[config.mk]
export PLATFORM = ihp-sg13g2
export DESIGN_NAME = vector_register_file
export DESIGN_NICKNAME = d
export VERILOG_FILES = /design/src/rtl/vrf_pkg.sv /design/src/rtl/vrf_scoreboard.sv /design/src/rtl/vector_register_file.sv
export SDC_FILE = /design/constraint.sdc
export NUM_CORES = 1
export LEC_CHECK = 0
export BUFFER_PORTS_ARGS = -buffer_cell sg13g2_buf_4
export CORE_MARGIN = 22
export CORE_UTILIZATION = 61
export CTS_BUF_LIST = sg13g2_buf_2 sg13g2_buf_4 sg13g2_buf_8
export DETAILED_ROUTE_END_ITERATION = 12
export HOLD_SLACK_MARGIN = 0.15
export PLACE_DENSITY = 0.92
export SYNTH_ARGS = -nofsm -noshare
export SYNTH_HDL_FRONTEND = slang
export SYNTH_SLANG_ARGS = --single-unit
[constraint.sdc]
create_clock -name clk -period 2.1 [get_ports clk]
set_clock_uncertainty 0.2 [all_clocks]
set_input_delay 0.21 -clock clk [delete_from_list [all_inputs] [get_ports clk]]
set_output_delay 0.21 -clock clk [all_outputs]
set_load 0.02 [all_outputs]
[src/rtl/vrf_pkg.sv]
// ---------------------------------------------------------------------------
// vrf_pkg
//   Shared definitions for the vector register file:
//     - clear-FSM state encoding (IDLE, CLEAR, DONE)
//     - default LANES / ELEM_WIDTH / REG_COUNT values
//     - lane_lsb(): bit offset of a lane inside a packed vector register
//   Optional feature macro used by the top: VRF_WRITE_BYPASS_EN
// ---------------------------------------------------------------------------
package vrf_pkg;

    localparam int VRF_LANES      = 4;
    localparam int VRF_ELEM_WIDTH = 8;
    localparam int VRF_REG_COUNT  = 8;
    localparam int VRF_SEL_BITS   = $clog2(VRF_REG_COUNT);

    typedef enum logic [1:0] {
        CLR_IDLE  = 2'd0,
        CLR_CLEAR = 2'd1,
        CLR_DONE  = 2'd2
    } clr_state_e;

    // Lane i of a vector register lives at [lane_lsb(i, w) +: w].
    function automatic int lane_lsb(input int lane, input int elem_width);
        return lane * elem_width;
    endfunction

endpackage

[src/rtl/vrf_scoreboard.sv]
// ---------------------------------------------------------------------------
// vrf_scoreboard
//   Pending-write scoreboard for the vector register file. One pending bit
//   per register: set when an instruction issues with that destination,
//   cleared by its writeback or by the bulk-clear sequencer.
//
// Ports
//   clk, reset        clock, asynchronous active-low reset
//   issue_en_i        decoder requests issue
//   issue_dst_i       destination of the issuing instruction
//   issue_src1_i/2_i  sources of the issuing instruction
//   wb_en_i           writeback accepted this cycle (already gated by clear)
//   wb_sel_i          writeback destination
//   clr_en_i          bulk clear is wiping register clr_sel_i this cycle
//   clr_sel_i         register being wiped
//   block_i           unconditional stall (bulk clear in progress)
//   stall_o           issue refused this cycle (combinational)
// ---------------------------------------------------------------------------
module vrf_scoreboard #(
    parameter int REG_COUNT = 8,
    parameter int SEL_BITS  = 3
) (
    input  logic                clk,
    input  logic                reset,
    input  logic                issue_en_i,
    input  logic [SEL_BITS-1:0] issue_dst_i,
    input  logic [SEL_BITS-1:0] issue_src1_i,
    input  logic [SEL_BITS-1:0] issue_src2_i,
    input  logic                wb_en_i,
    input  logic [SEL_BITS-1:0] wb_sel_i,
    input  logic                clr_en_i,
    input  logic [SEL_BITS-1:0] clr_sel_i,
    input  logic                block_i,
    output logic                stall_o
);

    logic [REG_COUNT-1:0] pending_q;
    logic [REG_COUNT-1:0] pending_d;
    logic [REG_COUNT-1:0] wb_onehot;
    logic [REG_COUNT-1:0] pending_eff;

    always_comb begin
        wb_onehot = '0;
        if (wb_en_i) begin
            wb_onehot[wb_sel_i] = 1'b1;
        end

        // A writeback landing this cycle resolves its hazard right now,
        // so its register is already treated as free for the stall check.
        pending_eff = pending_q & ~wb_onehot;

        stall_o = block_i |
                  (issue_en_i & (pending_eff[issue_src1_i] |
                                 pending_eff[issue_src2_i] |
                                 pending_eff[issue_dst_i]));

        pending_d = pending_eff;
        if (clr_en_i) begin
            pending_d[clr_sel_i] = 1'b0;
        end
        // Applied last: a new producer issuing on the same edge as the old
        // producer's writeback keeps the register pending.
        if (issue_en_i && !stall_o) begin
            pending_d[issue_dst_i] = 1'b1;
        end
    end

    always_ff @(posedge clk or negedge reset) begin
        if (!reset) begin
            pending_q <= '0;
        end else begin
            pending_q <= pending_d;
        end
    end

endmodule

[src/rtl/vector_register_file.sv]
// ---------------------------------------------------------------------------
// vector_register_file
//   REG_COUNT vector registers of LANES x ELEM_WIDTH bits with per-lane
//   masked writeback, two combinational read ports, a pending-write
//   scoreboard with issue stall, and a sequenced bulk-clear FSM.
//
// Optional feature: define VRF_WRITE_BYPASS_EN to forward same-cycle
//   writeback data (masked lanes only) onto a read port selecting the
//   register being written.
//
// Ports
//   clk, reset                 clock, asynchronous active-low reset
//   wr_en/wr_sel/wr_mask/wr_data   writeback; lane i at [i*ELEM_WIDTH +: ELEM_WIDTH]
//   rd_sel1/rd_sel2            read selects
//   rd1_data/rd2_data          read data (combinational)
//   issue_en/issue_dst/issue_src1/issue_src2   issue request
//   stall                      issue refused this cycle
//   clr_req                    start bulk clear
//   clr_busy                   bulk clear in progress (CLEAR and DONE)
//   clr_done                   one-cycle pulse in DONE
//   clr_state                  debug view of the clear-FSM state
//
// Handshake: issue is accepted on a rising edge where issue_en=1 and
//   stall=0; writeback is accepted on a rising edge where wr_en=1 and
//   clr_busy=0 (otherwise it is dropped, there is no retry).
// ---------------------------------------------------------------------------
module vector_register_file
    import vrf_pkg::*;
#(
    parameter int LANES      = VRF_LANES,
    parameter int ELEM_WIDTH = VRF_ELEM_WIDTH,
    parameter int REG_COUNT  = VRF_REG_COUNT,
    parameter int SEL_BITS   = VRF_SEL_BITS
) (
    input  logic                        clk,
    input  logic                        reset,
    input  logic                        wr_en,
    input  logic [SEL_BITS-1:0]         wr_sel,
    input  logic [LANES-1:0]            wr_mask,
    input  logic [LANES*ELEM_WIDTH-1:0] wr_data,
    input  logic [SEL_BITS-1:0]         rd_sel1,
    input  logic [SEL_BITS-1:0]         rd_sel2,
    output logic [LANES*ELEM_WIDTH-1:0] rd1_data,
    output logic [LANES*ELEM_WIDTH-1:0] rd2_data,
    input  logic                        issue_en,
    input  logic [SEL_BITS-1:0]         issue_dst,
    input  logic [SEL_BITS-1:0]         issue_src1,
    input  logic [SEL_BITS-1:0]         issue_src2,
    output logic                        stall,
    input  logic                        clr_req,
    output logic                        clr_busy,
    output logic                        clr_done,
    output logic [1:0]                  clr_state
);

    localparam int VW = LANES * ELEM_WIDTH;
    localparam logic [SEL_BITS-1:0] LAST_REG = SEL_BITS'(REG_COUNT - 1);

    logic [VW-1:0]       regs_q [REG_COUNT];
    logic [VW-1:0]       regs_d [REG_COUNT];
    clr_state_e          state_q, state_d;
    logic [SEL_BITS-1:0] cnt_q, cnt_d;
    logic                clr_active;
    logic                wr_fire;

    // Replace the lanes of old_v selected by mask with those of new_v.
    function automatic logic [VW-1:0] merge_lanes(input logic [VW-1:0]    old_v,
                                                  input logic [VW-1:0]    new_v,
                                                  input logic [LANES-1:0] mask);
        logic [VW-1:0] res;
        res = old_v;
        for (int l = 0; l < LANES; l++) begin
            if (mask[l]) begin
                res[lane_lsb(l, ELEM_WIDTH) +: ELEM_WIDTH] =
                    new_v[lane_lsb(l, ELEM_WIDTH) +: ELEM_WIDTH];
            end
        end
        return res;
    endfunction

    // ---------------- clear FSM ----------------
    always_comb begin
        state_d    = state_q;
        cnt_d      = cnt_q;
        clr_busy   = 1'b0;
        clr_done   = 1'b0;
        clr_active = 1'b0;
        case (state_q)
            CLR_IDLE: begin
                if (clr_req) begin
                    state_d = CLR_CLEAR;
                    cnt_d   = '0;
                end
            end
            CLR_CLEAR: begin
                clr_busy   = 1'b1;
                clr_active = 1'b1;
                cnt_d      = cnt_q + 1'b1;
                // Leave before the counter could wrap past the last register.
                if (cnt_q == LAST_REG) begin
                    state_d = CLR_DONE;
                end
            end
            CLR_DONE: begin
                clr_busy = 1'b1;
                clr_done = 1'b1;
                state_d  = CLR_IDLE;
            end
            default: begin
                state_d = CLR_IDLE;
            end
        endcase
    end

    always_ff @(posedge clk or negedge reset) begin
        if (!reset) begin
            state_q <= CLR_IDLE;
            cnt_q   <= '0;
        end else begin
            state_q <= state_d;
            cnt_q   <= cnt_d;
        end
    end

    assign clr_state = state_q;

    // ---------------- storage ----------------
    assign wr_fire = wr_en & ~clr_busy;

    always_comb begin
        for (int r = 0; r < REG_COUNT; r++) begin
            regs_d[r] = regs_q[r];
        end
        if (wr_fire) begin
            regs_d[wr_sel] = merge_lanes(regs_q[wr_sel], wr_data, wr_mask);
        end
        if (clr_active) begin
            regs_d[cnt_q] = '0;
        end
    end

    always_ff @(posedge clk or negedge reset) begin
        if (!reset) begin
            for (int r = 0; r < REG_COUNT; r++) begin
                regs_q[r] <= '0;
            end
        end else begin
            for (int r = 0; r < REG_COUNT; r++) begin
                regs_q[r] <= regs_d[r];
            end
        end
    end

    // ---------------- read ports ----------------
    always_comb begin
        rd1_data = regs_q[rd_sel1];
        rd2_data = regs_q[rd_sel2];
`ifdef VRF_WRITE_BYPASS_EN
        if (wr_fire && (rd_sel1 == wr_sel)) begin
            rd1_data = merge_lanes(regs_q[rd_sel1], wr_data, wr_mask);
        end
        if (wr_fire && (rd_sel2 == wr_sel)) begin
            rd2_data = merge_lanes(regs_q[rd_sel2], wr_data, wr_mask);
        end
`else
        // Without forwarding, written data appears the cycle after the edge.
`endif
    end

    // ---------------- scoreboard ----------------
    vrf_scoreboard #(
        .REG_COUNT (REG_COUNT),
        .SEL_BITS  (SEL_BITS)
    ) u_scoreboard (
        .clk          (clk),
        .reset        (reset),
        .issue_en_i   (issue_en),
        .issue_dst_i  (issue_dst),
        .issue_src1_i (issue_src1),
        .issue_src2_i (issue_src2),
        .wb_en_i      (wr_fire),
        .wb_sel_i     (wr_sel),
        .clr_en_i     (clr_active),
        .clr_sel_i    (cnt_q),
        .block_i      (clr_busy),
        .stall_o      (stall)
    );

endmodule

==> reports/summary.md, run 1 <==
STA classifies the critical path endpoint as a register. In this run the critical register-to-register path is launched from clr_state[1]. The estimated wirelength of the detail-placed design was 67200 microns; the y dimension of the die was 277 microns.

After synthesis, the largest family of logic cells by area is multiplexers. Final hold analysis gives a worst-case slack of 140 ps. The distinct cell type count of the synthesized netlist is 29. The signal arrival time at the worst endpoint is 2000 ps, and the final cycle utilization of the critical path is 97.7%. The run finished with clean final reports. The main flop type after synthesis was dfrbpq_1. The first detailed-routing pass ran for 5 iterations.

Setup repair after global routing could not meet its margin everywhere. The run gives 1 as the number of synthesis warnings. For this design, the sink count on the clock tree is 269. The number of antenna cells inserted was 0.

Timing would allow up to 487 MHz. In this run the worst path has a maximum fanout of 8. The commonest non-fill, non-tap cell in the layout was nand2_1. The number of global-route vias before repair was 18100. The required time of the critical path was 2050 ps; the total routing resource utilization after global routing was 17.1%. The run gives 0 as the count of endpoints failing hold in the final timing report. Port buffering added 127 buffers. Once layout is done, the placed cells without fillers occupy 38700 sq um.

The floorplan has 61 rows. The run gives 1280 nW as the cell leakage power. Startpoint of the most critical hold path: regs_q[141]. The slew at the pin with the worst max-slew slack is 558 ps, and the number of violations of the max-capacitance limit is 0.

The share of final-layout standard cells stronger than drive strength 1 is 11.4%. The buffer levels on the longest clock path is 3. For the total power consumption of the routed design, the log shows 19.6 mW.

For the worst-skew pair, the clock arrives at the later sink with an insertion delay of 300 ps. The tools report the largest net degree at the start of global routing as 9. Synthesis produced a netlist whose cell count is 1911. In this run the horizontal extent of the chip is 277 microns.

Summing every instance area after synthesis gives 33100 sq um. Clock-pin slew was measured on the worst setup and hold paths at 30 ps. The run gives 0 as the number of antenna violations at the first check in global routing.

During tapcell insertion the tool placed 0 well taps. The final weighted congestion in routability-driven placement came out at 0.541. Clock root buffer: buf_8. The headroom to the max-slew limit is 77.8%, and the floorplan die area is 76700 sq um.

The final layout contains routed wiring with a total length of 108000 microns. The final setup violation count was 0; the synthesized area per cell was 17.3 sq um. The first global-routing pass estimated 150000 microns of wire. After the first detailed-routing iteration, the DRC count stood at 2713. In this run the worst hold path is classified as reg -> reg. STA classifies the critical path startpoint as a register.

The pre-CTS setup slack was -4.28 ps; the flop and latch count out of synthesis was 269. The tools report the net count of the mapped netlist as 1970. Tracing the worst setup path back leads to its startpoint at clr_state[1]. The number of max-fanout violations in the final report is 0. For the area of the placeable core, the log shows 53700 sq um. Counting I/O delays and the setup requirement, the final critical path takes 2050 ps. For the post-layout net count, the log shows 2367. The critical path class was reg -> reg. Summing the sequential cell areas from Yosys gives 39.8% of the chip area.

The number of primary I/O pins is 128, and the count of final max-slew check failures is 0. In this run the power density over the cells is 508 nW/um^2. Dividing the detail-routed wire length by the instance count gives 46.8 microns. The worst-case setup margin in the final layout is 47.9 ps, and the setup slack on the worst flop-to-flop path is 50 ps.

The top cell types in the final layout, fill and taps aside, are nand2_1 (494), buf_1 (271), dfrbpq_1 (268), a21oi_1 (263), mux4_1 (155). The synthesized netlist devotes 16.7% of its cell area to simple gates. The layout overhead on the synthesized area was 16.8%. The tools report the remaining number of nets flagged by the antenna check after routing as 0. The final global-route overflow total is 0. Via total after detailed routing: 20200. The synthesized-area fraction occupied by ao, oa, aoi and oai cells works out to 11.3%. TritonCTS built the clock tree. The area after detailed placement is 35400 sq um, and the share of synthesized area spent on multiplexers is 24.9%.

The effective utilization at floorplan is 61.7%, and the mean number of vias per cell is 8.74. The number of H-tree branching levels was 3. Clock tree synthesis inserted a total of 43 buffers. For this run, design rule violations remaining after detail routing come to 0. The xor/xnor cell area share of the yosys netlist was 0.0438%. Across the VDD grid, the largest voltage drop is 7650 uV.
[per-layer routing]
| layer | wire length (microns) | track usage, % |
|---|---|---|
| Metal3 | 40500 | 22.7 |
| Metal4 | 22800 | 5.65 |
| Metal2 | 44000 | 42.7 |
| Metal5 | 1030 | 0.170 |
[timing repair]
item,in CTS,in global routing
endpoints found under the hold margin,114,0
hold buffers,112,0
pin swaps,2,7
setup buffers,7,12
setup endpoints to repair,3,19
resized for setup,1,7
[cell type report]
type | instances | area [sq um]
inverter | 33 | 183
fill | 1961 | 15000
timing repair buffer | 589 | 6540
clock buffer | 50 | 1180
multi-input combinational | 1372 | 17600
sequential | 269 | 13200
[cell usage after synthesis, drive strengths merged (9+ instances only)]
library cell	number	area (sq um)
nor2	24	174
or2	13	118
a22oi	41	445
nand3	12	109
dfrbpq	269	13200
nor3	14	127
buf	237	2190
a221oi	11	160
mux4	155	5910
nand3b	25	318
inv	33	183
nor2b	51	463
mux2	129	2340
a21oi	264	2400
a21o	17	216
o21ai	59	535
and2	28	254
nand2	495	3590
nand4	9	98.0
[per-stage QoR]
step | TNS (ps) | instances | utilization [%]
2_1_floorplan | 0 | 1911 | -
3_3_place_gp | 0 | 2132 | 66.0
3_5_place_dp | -4.28 | 2132 | 66.0
4_1_cts | 0 | 2301 | 71.7
5_1_grt | -25.1 | 2313 | 72.0
6_report | 0 | 2313 | 72.0
[cell families (layout without fill, tap and decap cells)]
kind of cell	Yosys count	in the layout
buffers and inverters	270	672
muxes	284	284
xor gates and xnor gates	1	1
and+or+nand+nor	695	695
DFF	269	269
AOI/OAI and AO/OA	392	392
[power by group]
part           switching (mW)  internal, mW
Sequential               1.18          8.97
Combinational            3.10          3.18
Clock                    1.44          1.75
[critical path, stage by stage, from the launching register on]
cell and delay (ps):
dfrbpq_2 220, xnor2_1 100, buf_4 140, buf_8 80, nand3_1 220, nor2b_1 140, buf_1 260, buf_1 290
nand2_1 130, a21oi_1 120
[worst paths after layout]
| kind | cells after the start | endpoint |
|---|---|---|
| worst min register to register | 2 | regs_q[141] |
| max in group asynchronous | 5 | regs_q[31] |
| worst max-delay path | 9 | regs_q[119] |
| worst min-delay path | 2 | regs_q[141] |
| worst max register to register | 9 | regs_q[119] |
| min in group asynchronous | 3 | regs_q[169] |
[registers in the layout (all words and copies together), names as in the netlist]
register,flops
cnt_q,3
u_scoreboard.pending_q,8
clr_state,2
regs_q,256
Power figures use the tool's default switching activity.
==> run 2, diff against run 1 <==
CTS_BUF_LIST = sg13g2_buf_16   (was sg13g2_buf_2 sg13g2_buf_4 sg13g2_buf_8)
==> run 2 against run 1 <==
Compared with the run above: the run now ends with negative setup slack unresolved; critical path depth down 1; register-to-register slack lost 20 ps; clock power increased by 62%; utilization grew 1.7 points; combinational power is essentially flat; hold slack improved by 6.9 ps; count of clock-buffer cells in the layout shrank 1; fmax is 5.4% lower; non-clock buffer count decreased by 6; via count up 1.3%; routed wire length grew 3.2%; cell area up 2.4%; largest power group unchanged.
==> reports/summary.md, run 2 (synthesis gave the netlist of run 1 again) <==
The via total after detailed routing came out at 20500 (+1.3%). Startpoint type of the worst setup path: a register. The count of final max-slew check failures was 0 (unchanged).

For the number of detailed-routing iterations run before antenna repair, the log shows 7 (+2). The commonest non-fill, non-tap cell in the layout is nand2_1. The tools report the number of violations of the max-capacitance limit as 0 (unchanged). The slew at the pin with the worst max-slew slack came out at 540 ps (-17.6 ps). The largest stage delay on the critical path works out to 270 ps (-20 ps).

The largest registers in the layout are regs_q (256), u_scoreboard.pending_q (8), cnt_q (3). The run gives 0 (unchanged) as the final global-route overflow total. The tap cell count is 0 (unchanged), and the layout overhead on the synthesized area is 19.6%.

The share of final-layout standard cells stronger than drive strength 1 is 11.4% (+0.030 points), and the final weighted congestion in routability-driven placement is 0.541 (unchanged). The checks that failed: negative setup slack. Count of endpoints failing hold in the final timing report: 0 (unchanged). The wire length of the first global-routing pass is 160000 microns (+6.3%).

Worst path buffer plus inverter count: 2 (-2). For the pre-CTS setup slack, the log shows -4.28 ps (unchanged). The critical path class was reg -> out.

The total routing resource utilization after global routing was 18.3% (+1.2 points). The largest net degree at the start of global routing was 9 (unchanged); the remaining number of nets flagged by the antenna check after routing was 0 (unchanged). Setup repair after global routing could not meet its margin everywhere.

For the required time of the critical path, the log shows 1690 ps (-360 ps). The number of primary I/O pins is 128 (unchanged). The tree is rooted in a buf_16.

The floorplan die area is 76700 sq um (unchanged). For the number of design-rule violations left by the first detailed-router iteration, the log shows 2870 (+5.8%). Among cell families on the critical path, the largest total delay comes from simple AND/OR/NAND/NOR gates.

The signal arrival time at the worst endpoint is 1760 ps (-240 ps). The slowest stage of the critical path belongs to the cell nand4_1. The y dimension of the die is 277 microns (unchanged). The overall die width was 277 microns (unchanged). The port buffer count works out to 127 (unchanged). The clock transition at the registers of the reported paths was 30 ps (about the same). regs_q holds more flip-flops than any other register. Total CTS buffers: 43 (unchanged). Counting stages on the worst path, the most repeated cell is a22oi_1. The signal on the critical path passes through xnor2_1, buf_2, nand4_1, a22oi_1, nand3_1, nor3_1, a22oi_1, buf_4. In this run the worst hold path is classified as reg -> reg. Largest vdd supply drop: 19900 uV (+160%).

The number of max-fanout violations in the final report is 0 (unchanged). Fmax: 461 MHz (-5.4%). The count of clock tree sinks was 269 (unchanged); the instance count after placement with tap cells included was 2132 (unchanged). TritonCTS built the clock tree. The number of H-tree branching levels was 3 (unchanged).

The DRC violations left was 0 (unchanged). The number of global-route vias before repair was 18900 (+4.0%); the maximum fanout along the worst path was 7 (-1). The power per standard cell area is 547 nW/um^2 (+7.7%).

The total wirelength of the detailed-routed design was 112000 microns (+3.2%). The run finished, with violations left. The run gives 1260 nW (-1.5%) as the cell leakage power. The number of antenna violations at the first check in global routing was 0 (unchanged); the total number of placement rows was 61 (unchanged).

Leaving out fill and tap cells, the most frequent cells in the layout are nand2_1 (495), dfrbpq_1 (268), buf_1 (268), a21oi_1 (264), mux4_1 (155). For the effective utilization at floorplan, the log shows 61.7% (unchanged). The run gives -69.8 ps (-118 ps) as the worst-case setup margin in the final layout. The time the final worst path needs with I/O delays and setup was 2170 ps (+118 ps). The post-layout net count was 2361 (-0.25%); the flip-flop count of the largest register after layout was 256 (unchanged). The area of the placeable core was 53700 sq um (unchanged); the estimated wirelength of the detail-placed design was 67200 microns (unchanged). Mean number of vias per cell: 8.88 (+1.5%).

The headroom to the max-slew limit came out at 78.5% (+0.70 points). The final cycle utilization of the critical path is 103% (+5.6 points). The buffer levels on the longest clock path came out at 3 (unchanged).

The tools report the kind of capture point of the worst setup path as an output pin. Utilization after layout: 73.7% (+1.7 points). The number of antenna cells inserted came out at 0 (unchanged). The final setup violation count is 2 (+2), and the number of standard cells in the layout, taps in and fillers out is 2307 (-0.26%). The post-detailed-route wirelength per cell came out at 48.4 microns (+3.5%).

The later-pin clock latency in the skew report was 270 ps (-30 ps).
run 2: stage by stage:
stage               power, mW  hold slack [ps]  instance area, sq um  TNS, ps
floorplan                13.2             81.0                 33100        0
global placement         14.8              107                 35400        0
detailed placement       15.1              115                 35400    -4.28
CTS                      20.8              150                 39400        0
global route             22.0              165                 39600     -117
finish                   21.6              147                 39600    -72.1
run 2: where the power goes:
part | internal (mW) | total, mW | switching [mW]
sequential | 8.99 | 10.2 | 1.18
clock | 3.40 | 5.17 | 1.77
combinational | 3.13 | 6.30 | 3.16
run 2: what timing repair did:
| item | CTS | global route |
|---|---|---|
| hold endpoints to repair | 102 | 2 |
| pin swaps | 2 | 8 |
| gates resized for setup | 1 | 4 |
| setup endpoints to repair | 2 | 46 |
| hold buffers | 103 | 3 |
| setup buffers | 7 | 12 |
run 2: worst paths after layout:
kind                              start                         to  slack [ps]  cells past startpoint
max                        clr_state[1]                      stall         -70                      8
min                         regs_q[139]                regs_q[139]         150                      2
max reg2reg                clr_state[1]  u_scoreboard.pending_q[5]          30                      8
min reg2reg                 regs_q[139]                regs_q[139]         150                      2
max in group asynchronous         reset                regs_q[184]         590                      5
min in group asynchronous         reset                regs_q[169]         500                      3
run 2: area by class of cell:
| cell class | count | area (sq um) |
|---|---|---|
| Timing Repair Buffer | 583 | 6420 |
| Inverter | 33 | 183 |
| Clock buffer | 49 | 2220 |
| Fill cell | 1852 | 14100 |
| Clock inverter | 1 | 10.9 |
| Multi-Input combinational cell | 1372 | 17600 |
| Sequential cell | 269 | 13200 |
run 2: layer usage:
layer / up-vias / track usage (%) / wire length (microns)
Metal3: 2913 / 23.8 / 41300
Metal5: - / 0.259 / 1340
Metal2: 9445 / 45.1 / 44300
Metal4: 224 / 7.35 / 24800
Metal1: 7899 / - / -
run 2: worst min-delay path: stages, from the launching register on:
cell,delay (ps)
dfrbpq_1,200
nand2_1,50
a21oi_1,60
==> run 3, diff against run 2 <==
CORE_UTILIZATION = 40   (was 61)
PLACE_DENSITY = 0.67   (was 0.92)
SKIP_LAST_GASP = 1   (was default)
SYNTH_HIERARCHICAL = 1   (was default)
==> run 3 against run 2 <==
Compared with the run above: the flow still finishes with violations (negative setup slack); area after synthesis down 1.2%; sequential power about the same; first-iteration DRC count decreased by 50%; die area increased by 42%; clock power fell by 1%; utilization is 23 points lower; synthesized cell count decreased by 10%; largest cell class unchanged; largest power group unchanged.
==> reports/summary.md, run 3 <==
The distinct cell type count of the synthesized netlist is 35 (+21%), and the total number of placement rows is 75 (+23%). The library cell used most frequently in the layout, excluding fill and tap cells, is o21ai_1. Main flop type after synthesis: dfrbpq_1.

The DRC violations left is 0 (unchanged), and the wire length of the first global-routing pass is 136000 microns (-15%). Worst-case setup margin in the final layout: -3.24 ps (+66.6 ps). By area the synthesized netlist is led by dfrbpq_1 (40%), mux4_1 (17%), o21ai_1 (8.7%), nand3_1 (6.9%), mux2_1 (6.7%). The tools report the remaining number of nets flagged by the antenna check after routing as 0 (unchanged).

The tools report the count of endpoints failing hold in the final timing report as 0 (unchanged). The fmax is 475 MHz (+3.2%), and the number of antenna cells inserted is 0 (unchanged). The register with the most flip-flops in the final layout is regs_q. The net count of the mapped netlist is 1778 (-9.7%).

The logs give 0.519 (-4.1%) for the final weighted congestion in routability-driven placement and 62.6 ps (+66.8 ps) for the pre-CTS setup slack. The mean number of vias per cell works out to 7.57 (-15%). Kind of capture point of the worst setup path: an output pin. The number of antenna violations at the first check in global routing was 0 (unchanged). The number of detailed-routing iterations run before antenna repair was 4 (-3). For the effective utilization at floorplan, the log shows 40.4% (-21 points).

The tools report the startpoint type of the worst setup path as a register. The logs give 0 (unchanged) for the final global-route overflow total and 22.7 mW (+5.0%) for the total power consumption of the routed design. The tools report the largest vdd supply drop as 22300 uV (+12%). For the estimated wirelength of the detail-placed design, the log shows 67500 microns (+0.36%). The largest registers in the layout are regs_q (256), u_scoreboard/pending_q (8), cnt_q (3). The count of final max-slew check failures was 0 (unchanged); the port buffer count was 127 (unchanged).

The y dimension of the die was 330 microns (+19%); the area share of the leading cell type in the synthesized netlist was 40.3% (+0.50 points). The fraction of the yosys area taken by sequential cells is 40.3% (+0.50 points), and the headroom to the max-slew limit is 79.3% (+0.88 points). Sorting the synthesized cells by how often they occur yields o21ai_1 (315), dfrbpq_1 (269), nand3_1 (248).

The flip-flop count of the largest register after layout was 256 (unchanged); the post-synthesis instance total was 1719 (-10%). The min-delay analysis places its worst path in the category reg -> reg. The post-synthesis instance area was 32700 sq um (-1.2%); the utilization after layout was 50.5% (-23 points). The share of final-layout standard cells stronger than drive strength 1 works out to 12.9% (+1.5 points). Final setup violation count: 1 (-1).

The required time of the critical path is 1690 ps (about the same), and the buffer levels on the longest clock path is 3 (unchanged). The largest net degree at the start of global routing was 9 (unchanged). Relative to the synthesized area, the layout overhead comes to 24.9%.

Area of the placeable core: 81000 sq um (+51%). The count of clock tree sinks is 269 (unchanged), and the number of max-fanout violations in the final report is 0 (unchanged). The later-pin clock latency in the skew report was 270 ps (about the same); the via total after detailed routing was 17200 (-16%). The total wirelength of the detailed-routed design was 93300 microns (-17%). Number of violations of the max-capacitance limit: 0 (unchanged). The flow ran to the end, but the final reports show violations.

The synthesized area per cell was 19.0 sq um (+9.8%). In this run the clock root is driven by a buf_16. Number of global-route vias before repair: 16700 (-11%).

Slew at the pin with the worst max-slew slack: 518 ps (-22.0 ps). The clock transition at the registers of the reported paths came out at 30 ps (about the same). The worst setup path is of the reg -> out kind. Final cycle utilization of the critical path: 100% (-3.2 points).

The run gives 1690 ps (-70 ps) as the signal arrival time at the worst endpoint. The number of H-tree branching levels came out at 3 (unchanged). The final reports fail on negative setup slack. The time the final worst path needs with I/O delays and setup was 2100 ps (-66.6 ps). Floorplan die area: 109000 sq um (+42%).

The cell type contributing the most total cell area after synthesis was dfrbpq_1. The number of synthesis warnings was 4 (+3); the flop and latch count out of synthesis was 269 (unchanged). The run gives 2860 nW (+130%) as the cell leakage power. The tools report the total routing resource utilization after global routing as 10.9% (-7.4 points). The overall die width came out at 330 microns (+19%).

Leading cell type by number of instances after synthesis: o21ai_1. Number of design-rule violations left by the first detailed-router iteration: 1447 (-50%). Setup repair after global routing could not meet its margin everywhere. The run gives 128 (unchanged) as the number of primary I/O pins.

The total CTS buffers is 43 (unchanged). Maximum fanout along the worst path: 4 (-3). The power per standard cell area is 556 nW/um^2 (+1.7%).

TritonCTS built the clock tree. The post-detailed-route wirelength per cell works out to 41.1 microns (-15%). Leaving out fill and tap cells, the most frequent cells in the layout are o21ai_1 (315), buf_1 (269), dfrbpq_1 (267), nand3_1 (248), dlygate4sd3_1 (244). Tap cell count: 0 (unchanged). The run gives 2326 (-1.5%) as the post-layout net count.
## run 3: cell types whose count changed in the layout (fill, tap and decap cells not counted), moves of 29 or more
cell,before,now
dlygate4sd3_1,106,244
nor2_1,24,74
o21ai_1,59,315
nand2_1,495,47
nor2b_1,51,22
nand2b_1,8,48
nand3_1,12,248
a21oi_1,264,18
## run 3: metal layers
metal   GRT usage (%)  part of all wire [%]  vias up  wire length, microns
Metal5          0.107                  0.37        -                   348
Metal4          0.735                   7.5       24                  6990
Metal3           17.7                    46      930                 42500
Metal2           26.2                    47     8375                 43500
Metal1              -                     -     7880                     -
## run 3: cell families (layout without fill, tap and decap cells)
kind of cell | count (synthesis) | after routing | share of synthesized area, %
AO/OA/AOI/OAI | 422 | 422 | 12.6
XOR/XNOR | 1 | 1 | 0.0444
buffers and inverters | 255 | 808 | 9.56
flip-flops | 269 | 269 | 40.3
multiplexers | 270 | 270 | 24.0
AND/OR/NAND/NOR | 502 | 502 | 13.5
## run 3: report_power, final
group,total [mW],switching [mW],internal [mW]
Combinational,7.17,3.11,4.06
Clock,5.12,1.72,3.40
Sequential,10.4,1.12,9.30
## run 3: stage by stage
stage	cells	area, sq um	setup TNS [ps]	hold slack [ps]
6_report	2272	40800	-3.24	153
3_5_place_dp	1964	34500	0	105
5_1_grt	2272	40800	-202	157
4_1_cts	2264	40700	0	151
2_1_floorplan	1719	32700	0	66.3
3_3_place_gp	1964	34500	0	101
## run 3: worst paths after layout
kind | depth (start not counted) | end | slack [ps] | startpoint
max | 10 | stall | -3 | clr_state[1]
min | 2 | regs_q[254] | 150 | regs_q[254]
max reg2reg | 9 | regs_q[226] | 110 | clr_state[1]
min reg2reg | 2 | regs_q[254] | 150 | regs_q[254]
max in group asynchronous | 5 | regs_q[235] | 600 | reset
min in group asynchronous | 3 | regs_q[149] | 440 | reset
## run 3: final cells by class
class / count / area (sq um)
multi-input cells: 1195 / 16400
inverters: 24 / 147
clock buffers: 49 / 2220
clock inverters: 1 / 10.9
fillers: 4360 / 40100
repair buffers: 734 / 8880
flip-flops and latches: 269 / 13200
## run 3: worst max-delay path, stage by stage, from the launching register on
cell and delay [ps]:
dfrbpq_2 190, xnor2_1 130, nand2_2 110, inv_4 40
nand2b_2 80, o21ai_1 210, mux4_1 230, mux2_1 100
nand3_1 110, a21o_1 140, buf_4 90
## run 3: timing repair
action                                  4_1_cts  5_1_grt
endpoints found under the hold margin       255        0
hold buffers                                244        0
resized for setup                             4       12
endpoints found under the setup margin        1       10
pin swaps                                    11       11
setup buffers                                 6        8
